$ cat src/rtl/conv_inst_expander.sv
// Expands one packed conv instruction bundle into KxK kernel-tap beats, offsetting the
// base field of the masked slots by dilation*(row*dim0 + col); registered valid/ready output.
module conv_inst_expander #(
    parameter int IRW = 30,
    parameter int IN = 3,
    parameter int AW = 14,
    parameter int DW0 = 7,
    parameter int KMAX = 7,
    parameter logic [IN-1:0] SLOT_MASK = 3'b001
) (
    input  logic              clk,
    input  logic              rst_n,
    input  logic [IRW*IN-1:0] m_inst,
    input  logic              m_valid,
    output logic              m_ready,
    output logic [IRW*IN-1:0] s_inst,
    output logic              s_valid,
    input  logic              s_ready,
    output logic              s_last
);

    localparam int BW = IRW * IN;
    localparam int K_LO = AW + DW0 + 1;
    localparam logic [2:0] KMAX_C = 3'(KMAX);

    typedef enum logic [0:0] {
        IDLE   = 1'b0,
        EXPAND = 1'b1
    } state_t;

    state_t          state_r, state_nxt_s;
    logic [BW-1:0]   bundle_r, bundle_nxt_s;
    logic [2:0]      k_r, k_nxt_s;
    logic [2:0]      row_r, row_nxt_s;
    logic [2:0]      col_r, col_nxt_s;
    logic [AW-1:0]   col_step_r, col_step_nxt_s;
    logic [AW-1:0]   row_step_r, row_step_nxt_s;
    logic [AW-1:0]   row_off_r, row_off_nxt_s;
    logic [AW-1:0]   col_off_r, col_off_nxt_s;
    logic [BW-1:0]   s_inst_r, s_inst_nxt_s;
    logic            s_valid_r, s_valid_nxt_s;
    logic            s_last_r, s_last_nxt_s;

    logic            m_ready_s;
    logic            accept_s;
    logic            out_hs_s;
    logic [2:0]      k_raw_s;
    logic [2:0]      k_eff_s;
    logic [AW-1:0]   dim0_ext_s;
    logic            dil_s;
    logic            expand_s;
    logic            row_wrap_s;

    // Adds the tap offset to the base field of every masked slot; other bits pass unchanged.
    function automatic logic [BW-1:0] apply_offset(input logic [BW-1:0] bundle,
                                                   input logic [AW-1:0] off);
        logic [BW-1:0] res;
        res = bundle;
        for (int i = 0; i < IN; i++) begin
            if (SLOT_MASK[i]) begin
                res[i*IRW+1 +: AW] = bundle[i*IRW+1 +: AW] + off;
            end
        end
        return res;
    endfunction

    assign m_ready = m_ready_s;
    assign s_inst  = s_inst_r;
    assign s_valid = s_valid_r;
    assign s_last  = s_last_r;

    // Decode of the incoming bundle and handshake qualifiers.
    always_comb begin
        // A consumed final beat frees the stage in the same cycle, so the next bundle has no bubble.
        m_ready_s  = ((state_r == IDLE) && (!s_valid_r || s_ready)) ||
                     ((state_r == EXPAND) && s_valid_r && s_last_r && s_ready);
        accept_s   = m_valid && m_ready_s;
        out_hs_s   = s_valid_r && s_ready;
        k_raw_s    = m_inst[K_LO+2:K_LO];
        dim0_ext_s = {{(AW-DW0){1'b0}}, m_inst[AW+DW0:AW+1]};
        dil_s      = m_inst[AW+DW0+4];
        if (k_raw_s < 3'd2) begin
            k_eff_s = 3'd1;
        end else if (k_raw_s > KMAX_C) begin
            k_eff_s = KMAX_C;
        end else begin
            k_eff_s = k_raw_s;
        end
        expand_s   = m_inst[0] && (k_eff_s != 3'd1);
        row_wrap_s = (col_r == (k_r - 3'd1));
    end

    // Next-state, counter and output-register computation.
    always_comb begin
        state_nxt_s    = state_r;
        bundle_nxt_s   = bundle_r;
        k_nxt_s        = k_r;
        row_nxt_s      = row_r;
        col_nxt_s      = col_r;
        col_step_nxt_s = col_step_r;
        row_step_nxt_s = row_step_r;
        row_off_nxt_s  = row_off_r;
        col_off_nxt_s  = col_off_r;
        s_inst_nxt_s   = s_inst_r;
        s_valid_nxt_s  = s_valid_r;
        s_last_nxt_s   = s_last_r;
        if (accept_s) begin
            bundle_nxt_s   = m_inst;
            s_inst_nxt_s   = m_inst;
            s_valid_nxt_s  = 1'b1;
            k_nxt_s        = k_eff_s;
            row_nxt_s      = 3'd0;
            col_nxt_s      = 3'd0;
            row_off_nxt_s  = {AW{1'b0}};
            col_off_nxt_s  = {AW{1'b0}};
            col_step_nxt_s = dil_s ? {{(AW-2){1'b0}}, 2'd2} : {{(AW-1){1'b0}}, 1'b1};
            row_step_nxt_s = dil_s ? {dim0_ext_s[AW-2:0], 1'b0} : dim0_ext_s;
            if (expand_s) begin
                state_nxt_s  = EXPAND;
                s_last_nxt_s = 1'b0;
            end else begin
                state_nxt_s  = IDLE;
                s_last_nxt_s = 1'b1;
            end
        end else if (out_hs_s) begin
            case (state_r)
                EXPAND: begin
                    if (!s_last_r) begin
                        // Row step reloads from the row-start accumulator; no multiplier needed.
                        if (row_wrap_s) begin
                            row_nxt_s     = row_r + 3'd1;
                            col_nxt_s     = 3'd0;
                            row_off_nxt_s = row_off_r + row_step_r;
                            col_off_nxt_s = row_off_r + row_step_r;
                        end else begin
                            col_nxt_s     = col_r + 3'd1;
                            col_off_nxt_s = col_off_r + col_step_r;
                        end
                        s_inst_nxt_s = apply_offset(bundle_r, col_off_nxt_s);
                        s_last_nxt_s = (row_nxt_s == (k_r - 3'd1)) && (col_nxt_s == (k_r - 3'd1));
                    end else begin
                        state_nxt_s   = IDLE;
                        s_valid_nxt_s = 1'b0;
                        s_last_nxt_s  = 1'b0;
                    end
                end
                IDLE: begin
                    s_valid_nxt_s = 1'b0;
                    s_last_nxt_s  = 1'b0;
                end
                default: begin
                    state_nxt_s   = IDLE;
                    s_valid_nxt_s = 1'b0;
                    s_last_nxt_s  = 1'b0;
                end
            endcase
        end else begin
            s_valid_nxt_s = s_valid_r;
        end
    end

    // State, counter and output registers with synchronous active-low reset.
    always_ff @(posedge clk) begin
        if (!rst_n) begin
            state_r    <= IDLE;
            bundle_r   <= {BW{1'b0}};
            k_r        <= 3'd0;
            row_r      <= 3'd0;
            col_r      <= 3'd0;
            col_step_r <= {AW{1'b0}};
            row_step_r <= {AW{1'b0}};
            row_off_r  <= {AW{1'b0}};
            col_off_r  <= {AW{1'b0}};
            s_inst_r   <= {BW{1'b0}};
            s_valid_r  <= 1'b0;
            s_last_r   <= 1'b0;
        end else begin
            state_r    <= state_nxt_s;
            bundle_r   <= bundle_nxt_s;
            k_r        <= k_nxt_s;
            row_r      <= row_nxt_s;
            col_r      <= col_nxt_s;
            col_step_r <= col_step_nxt_s;
            row_step_r <= row_step_nxt_s;
            row_off_r  <= row_off_nxt_s;
            col_off_r  <= col_off_nxt_s;
            s_inst_r   <= s_inst_nxt_s;
            s_valid_r  <= s_valid_nxt_s;
            s_last_r   <= s_last_nxt_s;
        end
    end

endmodule
$ cat config.mk
export PLATFORM = asap7
export DESIGN_NAME = conv_inst_expander
export DESIGN_NICKNAME = d
export VERILOG_FILES = /design/src/rtl/conv_inst_expander.sv
export SDC_FILE = /design/constraint.sdc
export NUM_CORES = 1
export LEC_CHECK = 0
export BUFFER_PORTS_ARGS = -buffer_cell BUFx2_ASAP7_75t_R
export CAP_MARGIN = 25
export CORE_UTILIZATION = 50
export CORNER = TC
export DETAILED_ROUTE_END_ITERATION = 6
export GPL_TIMING_DRIVEN = 1
export PLACE_DENSITY_LB_ADDON = 0.08
export SETUP_SLACK_MARGIN = 10.0
export SLEW_MARGIN = 20
export SYNTH_ARGS = -nofsm -noshare
export SYNTH_HDL_FRONTEND = slang
export SYNTH_SLANG_ARGS = --single-unit
$ cat constraint.sdc
# times in ps, capacitances in fF
create_clock -name clk -period 1850 [get_ports clk]
set_input_delay 185 -clock clk [delete_from_list [all_inputs] [get_ports clk]]
set_output_delay 185 -clock clk [all_outputs]
set_load 0.5 [all_outputs]
==> metrics.csv, run 1 <==
metric,value,unit
crit-path cells,"INVx2, AND4x1, OA31x2, AND2x2, AO21x1, NOR2x1, FAx1, FAx1, FAx1, OR2x2, OA21x2, AOI22x1, MAJx2, AOI221x1, AO211x2, AND3x1, OA31x2, OA21x2",
final worst path period need,696.0,ps
"Area growth, synth to finish",11.10,%
most frequent cells in the layout,"DFFHQNx1 (227), OA211x2 (202), BUFx2 (192), INVx1 (130), NAND2x1 (117)",
WL final,3.303,mm
Slew @ Worst Pin,260.3,ps
Synth Warn #,1,
CP max FO,29,
Core Box Area,328.2,sq um
post-CTS setup buffer count,0,
Final Hold Vio Count,0,
Max-slew headroom,18.67,%
RSZ-0062 raised after global routing,false,
cts hold-fix bufs,0,
Final setup viols,0,
CTS tree,done,
post-synth top area cell,DFFHQNx1,
crit path DAT,779,ps
total CTS buffers,29,
# diodes,0,
Fin Setup TNS,0,ps
ratio of cells with drive above 1 in the final layout,48.62,%
Post-Place Cells,1498,
wire length of the first global-routing pass,5.192,mm
max-cap violations,0,
outcome,"finished, final reports clean",
CP dominant cell by count,FAx1,
DR WL M4,303,microns
1st-iter DRT viols,323,
DIE AREA,407.8,sq um
Synth Area per Inst,0.1307,sq um
register area,66.19,sq um
clk buf depth,3,
Top Ports,187,
Final GP Congestion,0.5471,
Syn Inst Count,1267,
skew final,7.916,ps
sequential area share after synthesis,39.99,%
via count,11500,
Initial Util,50.44,%
DP HPWL,2.134,mm
critical path data required time,1933,ps
mapped cell area,165.5,sq um
final net count,1496,
M2 WL,1.425,mm
via density per instance,7.432,
peak supply drop,0.0004840,V
port bufs,186,
drt drc,0,
Max Slew Vio Count,0,
leakage,167.5,nW
CP Launch Type,flip-flop,
CTS sink count,227,
Synth area leaders,"DFFHQNx1 (40%), OA211x2 (14%), AO21x1 (6.2%)",
Post-Layout Cell Count,1547,
post-cts resize count,0,
Worst path top cell family by delay,compound AO/OA/AOI/OAI gates,
number of nets with antenna violations after routing,0,
cell area power density,1974,nW/um^2
M3 routed WL,1.462,mm
Clock Root Buffer,BUFx4,
Total GRT Usage,9.503,%
H-tree Lvls,1,
"Reg clk slew, reported paths",16,ps
Buf/Inv on CP,1,
Detailed Routing Iterations Pass 1,2,
Critical Path Max Stage Delay,76,ps
Die Wd,20.20,microns
GRT Residual Overflow,0,
"commonest non-fill, non-tap cell in the layout",DFFHQNx1,
top-area cell type share of the netlist area,39.99,%
latest clock arrival within the worst-skew pair,99,ps
largest net degree at the start of global routing,263,
slowest CP cell,OA31x2,
register bit total from synthesis,227,
Crit Path Class,reg -> reg,
Fillers,1742,
Site Rows,67,
die span in y,20.20,microns
type of the most critical hold path,reg -> reg,
Final period util,37.62,%
Syn Nets,1366,
vias in the first global route,10430,
post-synth cell types,41,
Multi-input gate area,86.43,sq um
Fmax,1437,MHz
Crit. End Element,flip-flop,
wire per inst,2.135,microns
==> where the power goes <==
group	internal [mW]	switching (mW)
sequential	0.162	0.00544
clock	0.0639	0.0516
combinational	0.0421	0.0382
total	0.268	0.0952
==> tightest hold or removal path: stages, from the launching register on <==
cell      delay [ps]
DFFHQNx1          59
OAI21x1           11
AND3x1            17
==> flip-flops by register name, summed over array words and instances, names as in the netlist <==
name        count
col_off_r      14
row_step_r      8
s_inst         90
k_r             2
state_r         1
bundle_r       89
col_r           3
s_last          1
row_off_r      14
col_step_r      1
row_r           3
s_valid         1
==> cell usage after synthesis <==
cell type,number
BUFx3,2
OR3x1,22
XNOR2x1,3
AOI21x1,14
AO21x1,117
OA222x2,1
DFFHQNx1,227
BUFx6f,3
OAI22x1,1
AND2x2,111
AO221x1,2
BUFx4f,2
BUFx2,87
AOI221x1,3
AO211x2,2
OR4x1,6
NAND3x1,4
NOR3x1,4
OA211x2,202
MAJx2,10
NAND2x1,117
XOR2x2,14
OR2x2,23
AND3x1,19
OA31x2,3
NAND2x2,1
AO32x1,2
OA221x2,1
INVx2,1
AND2x4,1
OA21x2,45
NOR2x1,20
OR5x1,4
OAI21x1,13
AOI211x1,5
AO31x2,1
XNOR2x2,30
FAx1,5
AND4x1,5
AOI22x1,4
INVx1,130
==> layer usage <==
layer / global-route usage, % / share of wire (%) / up-vias
M2: 23.84 / 43 / 6276
M5: 1.905 / 3.4 / 0
M6: 0 / 0 / 0
M4: 3.059 / 9.2 / 118
M7: 0 / 0 / -
M3: 17.71 / 44 / 522
M1: - / - / 4581
==> path summary, 6_finish.rpt <==
path	start	end	slack, ps	cells past startpoint
max	col_r[0]	s_inst[11]	1154	18
min	row_off_r[9]	row_off_r[9]	72	2
max reg2reg	col_r[0]	s_inst[11]	1154	18
min reg2reg	row_off_r[9]	row_off_r[9]	72	2
==> logic make-up (layout without fill, tap and decap cells) <==
kind of cell	count (synthesis)	in the layout	synth area share, %
xor gates and xnor gates	47	47	4.580
adders and majority gates	15	15	1.409
and+or+nand+nor	337	337	18.40
buffers and inverters	225	371	7.812
DFF	227	227	39.99
AOI/OAI and AO/OA	416	416	27.81
==> stage by stage <==
step	power, mW	worst slack, ps	hold WS, ps	utilization [%]	instance area, sq um
after floorplan	0.2374	1149	68.49	-	165.5
after global placement	0.2510	1157	71.57	53.74	176.4
after detailed placement	0.2513	1150	71.05	53.74	176.4
after CTS	0.3647	1149	72.58	55.77	183.0
after global routing	0.3744	1127	73.69	56.03	183.9
final	0.3631	1154	72.14	56.03	183.9
==> area by class of cell <==
cell class	instances	area share (%)
multi-input combinational	815	47.00
timing repair buffer	193	8.158
clock buffer	46	3.552
tap	134	2.125
clock inverter	1	0.05549
sequential	227	35.99
inverter	131	3.124
Power figures use the tool's default switching activity.
==> run 2, diff against run 1 <==
==> constraint.sdc (replaced) <==
# times in ps, capacitances in fF
create_clock -name clk -period 620 [get_ports clk]
set_input_delay 62 -clock clk [delete_from_list [all_inputs] [get_ports clk]]
set_output_delay 62 -clock clk [all_outputs]
set_load 0.5 [all_outputs]
==> run 2 against run 1 <==
Effect of this change: non-clock buffer count increased by 110; sequential cell count unchanged; die area did not move; largest cell class unchanged; highest routed layer unchanged.
==> metrics.csv, run 2 (synthesis results as in run 1) <==
metric,value,unit,change
outcome,"finished, final reports clean",,
Clock Root Buffer,BUFx4,,
Crit Path Class,reg -> reg,,
"Area growth, synth to finish",16.20,%,
clk buf depth,3,,unchanged
wire length of the first global-routing pass,5.311,mm,+2.3%
Fmax,1689,MHz,+18%
Final Hold Vio Count,0,,unchanged
total design power,1.105,mW,+200%
HP Start,m_inst[13],,
vias in the first global route,10680,,+2.4%
slowest CP cell,DFFHQNx2,,
r2r worst-path depth,18,,unchanged
via density per instance,7.238,,-2.6%
Site Rows,67,,unchanged
crit path DAT,682,ps,-97 ps
total CTS buffers,28,,-3.4%
DR WL M4,307,microns,+1.3%
CTS sink count,227,,unchanged
DIE AREA,407.8,sq um,unchanged
share of power burned in registers,45.0,%,-1.0 points
RSZ-0062 raised after global routing,true,,
Final period util,95.51,%,+58 points
port bufs,186,,unchanged
Die Wd,20.20,microns,unchanged
flop-to-flop setup slack,28,ps,-1126 ps
Critical R2R Launch,col_r[1],,
Crit. End Element,flip-flop,,
post-route core utilization,58.60,%,+2.6 points
Fillers,1722,,-1.1%
H-tree Lvls,1,,unchanged
drt drc,0,,unchanged
peak supply drop,0.001556,V,+220%
Int Pwr,0.8154,mW,+200%
Hold Slack,6.753,ps,-65.38 ps
critical path data required time,710,ps,-1223 ps
Critical Path Max Stage Delay,71,ps,-5 ps
Sw Pwr,0.2898,mW,+200%
M3 routed WL,1.503,mm,+2.8%
Switching Share,26.22,%,about the same
cell area power density,5747,nW/um^2,+190%
GRT Residual Overflow,0,,unchanged
type of the most critical hold path,in -> reg,,
Total GRT Usage,9.678,%,+0.18 points
M2 WL,1.432,mm,+0.49%
final worst path period need,592.2,ps,-103.8 ps
Clk pwr share,31.9,%,about the same
Worst path top cell family by delay,compound AO/OA/AOI/OAI gates,,
latest clock arrival within the worst-skew pair,100,ps,about the same
max reg flops,90,,unchanged
max-cap violations,0,,unchanged
Initial Util,50.44,%,unchanged
most frequent cells in the layout,"BUFx2 (278), DFFHQNx1 (226), OA211x2 (202), INVx1 (130), NAND2x1 (117)",,
DP HPWL,2.213,mm,+3.7%
crit-path cells,"XOR2x2, NOR3x1, OA31x2, AND2x4, AO21x2, NOR2x1, FAx1, FAx1, BUFx3, BUFx3, AOI211x1, OA211x2, AO221x1, AO21x2, AOI22x1, AOI221x1, OR4x1, OA211x2",,
Top Ports,187,,unchanged
1st-iter DRT viols,255,,-21%
"Reg clk slew, reported paths",16,ps,about the same
number of nets with antenna violations after routing,0,,unchanged
via count,12010,,+4.4%
# diodes,0,,unchanged
ratio of cells with drive above 1 in the final layout,52.59,%,+4.0 points
CTS tree,done,,
final net count,1605,,+7.3%
CP max FO,5,,-83%
Final GP Congestion,0.5644,,+3.2%
Core Box Area,328.2,sq um,unchanged
Levels on crit path,18,,unchanged
die span in y,20.20,microns,unchanged
R2R Path End,s_inst[14],,
wire per inst,2.023,microns,-5.3%
"commonest non-fill, non-tap cell in the layout",BUFx2,,
Max Slew Vio Count,0,,unchanged
CP Launch Type,flip-flop,,
Detailed Routing Iterations Pass 1,4,,+2
leakage,177.0,nW,+5.7%
CP Capture Point,s_inst[14],,
Final setup viols,0,,unchanged
WL final,3.356,mm,+1.6%
Max-slew headroom,31.73,%,+13 points
largest net degree at the start of global routing,136,,-48%
Slew @ Worst Pin,218.5,ps,-41.81 ps
Buf/Inv on CP,2,,+1
Logic pwr share,23.0,%,+0.8 points
Crit. Startpoint,col_r[1],,
skew final,8.712,ps,+0.7964 ps
run 2: final cells by class:
type / instances / area, sq um / area share, %
clock buffers: 48 / 6.809 / 3.540
repair buffers: 303 / 23.09 / 12.01
clock inverters: 1 / 0.07290 / 0.03790
well taps: 134 / 3.907 / 2.031
inverters: 131 / 5.745 / 2.986
multi-input cells: 815 / 86.52 / 44.98
flip-flops and latches: 227 / 66.21 / 34.42
run 2: worst reg2reg max path, delay by kind of cell, from the launching register on:
| family | cells | stage delay [ps] |
|---|---|---|
| DFF | 1 | 71 |
| xor gates and xnor gates | 1 | 42 |
| buffers and inverters | 2 | 49 |
| adders and majority gates | 2 | 56 |
| and+or+nand+nor | 4 | 93 |
| AOI/OAI and AO/OA | 9 | 271 |
run 2: layer usage:
| metal | part of all wire [%] | global-route usage [%] |
|---|---|---|
| M7 | 0 | 0 |
| M2 | 43 | 24.29 |
| M4 | 9.1 | 2.954 |
| M6 | 0 | 0 |
| M5 | 3.4 | 2.025 |
| M3 | 45 | 18.13 |
run 2: power by group through the flow:
stage / Combinational (mW) / Clock, mW / Sequential, mW
finish: 0.255 / 0.353 / 0.498
global route: 0.268 / 0.373 / 0.499
CTS: 0.250 / 0.359 / 0.498
detailed placement: 0.240 / 0 / 0.511
global placement: 0.240 / 0 / 0.511
floorplan: 0.202 / 0 / 0.509
run 2: metrics by stage:
| step | instance area [sq um] | setup WS, ps | TNS [ps] | instances |
|---|---|---|---|---|
| after global routing | 192.4 | 7.356 | 0 | 1659 |
| final | 192.4 | 27.83 | 0 | 1659 |
| after global placement | 177.6 | 4.538 | 0 | 1510 |
| after CTS | 190.5 | 11.09 | 0 | 1642 |
| after floorplan | 166.0 | -50.42 | -142.2 | 1267 |
| after detailed placement | 177.6 | -1.199 | -1.199 | 1510 |
run 2: timing repair:
| action | CTS | global route |
|---|---|---|
| endpoints found under the hold margin | 83 | 6 |
| setup buffers | 1 | 11 |
| gates resized for setup | 0 | 3 |
| pin swaps | 2 | 8 |
| setup endpoints to repair | 3 | 3 |
| hold buffers | 82 | 5 |
run 2: worst min path at each step:
stage               depth (start not counted)       endpoint
floorplan                                   2   row_off_r[9]
global placement                            2  col_off_r[13]
detailed placement                          2  col_off_r[13]
CTS                                         3   bundle_r[14]
global route                                3   bundle_r[13]
finish                                      3   bundle_r[13]
==> run 3, diff against run 2 <==
--- a/config.mk
+++ b/config.mk
@@ -7,11 +7,12 @@
 export LEC_CHECK = 0
 export BUFFER_PORTS_ARGS = -buffer_cell BUFx2_ASAP7_75t_R
 export CAP_MARGIN = 25
-export CORE_UTILIZATION = 50
+export CORE_UTILIZATION = 40
 export CORNER = TC
 export DETAILED_ROUTE_END_ITERATION = 6
 export GPL_TIMING_DRIVEN = 1
 export PLACE_DENSITY_LB_ADDON = 0.08
+export RECOVER_POWER = 50
 export SETUP_SLACK_MARGIN = 10.0
 export SLEW_MARGIN = 20
 export SYNTH_ARGS = -nofsm -noshare
==> run 3 against run 2 <==
Effect of this change: the flow now finishes with violations (max-slew violations); sequential share of layout area shrank 0.73 points; critical path type unchanged; die area up 22%; final area rose by 2.2%; sequential power hardly changed; combinational power up 4%; register-to-register slack worse by 4 ps; wire length up 8.6%; clock power increased by 3%.
==> metrics.csv, run 3 (synthesis results as in run 1) <==
metric,value,unit,change
ratio of cells with drive above 1 in the final layout,54.27,%,+1.7 points
via count,12270,,+2.2%
Sw Pwr,0.2952,mW,+1.9%
Max Slew Vio Count,189,,+189
max-cap violations,0,,unchanged
Fmax,1679,MHz,-0.60%
wire length of the first global-routing pass,5.656,mm,+6.5%
Switching Share,26.20,%,about the same
failing checks,max-slew violations,,
crit path DAT,693,ps,+11 ps
DR WL M4,281,microns,-8.5%
r2r worst-path depth,18,,unchanged
Fillers,2103,,+22%
WL final,3.643,mm,+8.6%
CP Launch Type,flip-flop,,
die span in y,22.34,microns,+11%
Logic pwr share,23.4,%,+0.4 points
final instance area,196.6,sq um,+2.2%
Detailed Routing Iterations Pass 1,2,,-2
Clock Root Buffer,BUFx4,,
leakage,180.2,nW,+1.8%
DP Worst Slack,4.735,ps,+5.933 ps
critical path data required time,717,ps,+7 ps
Post-Layout Cell Count,1729,,+4.2%
Clk pwr share,32.4,%,+0.5 points
latest clock arrival within the worst-skew pair,104,ps,+4 ps
number of nets with antenna violations after routing,0,,unchanged
Total GRT Usage,8.509,%,-1.2 points
R2R Path End,s_inst[14],,
Final setup viols,0,,unchanged
Multi-input gate area,86.58,sq um,about the same
Fin Setup TNS,0,ps,unchanged
largest net degree at the start of global routing,99,,-27%
DIE AREA,499.2,sq um,+22%
port bufs,186,,unchanged
vias in the first global route,10780,,+0.86%
drt drc,0,,unchanged
Crit Path Class,reg -> reg,,
1st-iter DRT viols,305,,+20%
Slew @ Worst Pin,411.4,ps,+192.9 ps
Final Worst Setup Slack,24.27,ps,-3.560 ps
M2 WL,1.626,mm,+14%
cell area power density,5733,nW/um^2,-0.24%
Hold Path Stages,3,,unchanged
"Reg clk slew, reported paths",15,ps,about the same
type of the most critical hold path,in -> reg,,
via density per instance,7.095,,-2.0%
DP HPWL,2.394,mm,+8.2%
total CTS buffers,29,,+3.6%
worst hold endpoint,bundle_r[45],,
Crit. End Element,flip-flop,,
peak supply drop,0.001996,V,+28%
register area,66.22,sq um,about the same
flop-to-flop setup slack,24,ps,-4 ps
H-tree Lvls,1,,unchanged
Critical R2R Launch,col_r[1],,
share of power burned in registers,44.2,%,-0.8 points
CTS sink count,227,,unchanged
most frequent cells in the layout,"BUFx2 (338), DFFHQNx1 (225), OA211x2 (202), INVx1 (130), NAND2x1 (117)",,
max reg flops,90,,unchanged
final worst path period need,595.7,ps,+3.560 ps
Crit. Startpoint,col_r[1],,
Final period util,96.09,%,+0.57 points
Site Rows,75,,+12%
Die Wd,22.34,microns,+11%
M3 routed WL,1.633,mm,+8.6%
skew final,8.639,ps,-0.07324 ps
CP max FO,6,,+1
Final Hold Vio Count,0,,unchanged
HP Start,m_inst[45],,
Core Box Area,411.2,sq um,+25%
"Area growth, synth to finish",18.73,%,
RSZ-0062 raised after global routing,true,,
outcome,"finished, violations left",,
wire per inst,2.107,microns,+4.2%
final net count,1659,,+3.4%
DP Area,178.1,sq um,+0.30%
Max-slew headroom,-28.56,%,-60 points
clk buf depth,3,,unchanged
GRT Residual Overflow,0,,unchanged
CTS tree,done,,
Int Pwr,0.8314,mW,+2.0%
# diodes,0,,unchanged
Initial Util,40.26,%,-10 points
Post-Place Cells,1526,,+1.1%
Final GP Congestion,0.5348,,-5.2%
"commonest non-fill, non-tap cell in the layout",BUFx2,,
Top Ports,187,,unchanged
==> run 3: cell count changes in the layout (fill, tap and decap cells not counted) <==
cell,before,now
AND2x2,110,109
AND2x4,2,3
BUFx10,1,3
BUFx2,278,338
BUFx24,1,0
BUFx3,27,25
BUFx4,3,4
BUFx4f,14,7
BUFx6f,1,2
DFFHQNx1,226,225
DFFHQNx2,1,2
INVx2,1,0
INVx6,0,1
==> run 3: how the worst max path moves through the flow <==
stage          depth (start not counted)    endpoint
2_1_floorplan                         21  s_inst[13]
6_report                              18  s_inst[14]
5_1_grt                               17  s_inst[14]
3_5_place_dp                          18  s_inst[11]
3_3_place_gp                          18  s_inst[11]
4_1_cts                               18  s_inst[14]
==> run 3: metal layers <==
metal,track usage (%),part of all wire [%]
M5,1.821,2.8
M7,0,0
M2,21.41,45
M4,2.650,7.7
M6,0,0
M3,15.80,45
==> run 3: area by class of cell <==
cell class	count	area share, %
multi-input combinational	815	44.05
timing repair buffer	356	13.48
sequential	227	33.69
inverter	131	2.930
clock buffer	49	3.568
clock inverter	1	0.05934
tap	150	2.225
==> run 3: timing repair <==
action	in CTS	in global routing
resized for setup	0	6
pin swaps	1	9
setup buffers	0	12
hold endpoints to repair	94	51
hold buffers	90	51
setup endpoints to repair	2	3
==> run 3: worst max-delay path, stage by stage, from the launching register on <==
cell and delay (ps):
DFFHQNx2 72, XOR2x2 43, NOR3x1 17, OA31x2 30, AND2x4 20, AO21x2 29
NOR2x1 15, FAx1 24, FAx1 46, BUFx3 32, AO21x1 20, OAI22x1 14
OA211x2 36, AO221x1 37, AO21x2 34, AOI22x1 19, AOI221x1 21, OR4x1 39
OA211x2 38
==> run 3: power by group through the flow <==
stage | registers, mW | logic [mW] | clock network (mW)
2_1_floorplan | 0.509 | 0.202 | 0
3_3_place_gp | 0.511 | 0.242 | 0
3_5_place_dp | 0.511 | 0.243 | 0
4_1_cts | 0.498 | 0.254 | 0.374
5_1_grt | 0.499 | 0.279 | 0.390
6_report | 0.498 | 0.264 | 0.365
==> run 3: stage by stage <==
| step | utilization, % | hold slack, ps | power, mW |
|---|---|---|---|
| floorplan | - | 68.49 | 0.7112 |
| global placement | 43.32 | 70.95 | 0.7539 |
| detailed placement | 43.32 | 70.78 | 0.7539 |
| CTS | 46.65 | 0.2079 | 1.126 |
| global route | 47.81 | -0.2512 | 1.167 |
| finish | 47.81 | 9.738 | 1.127 |
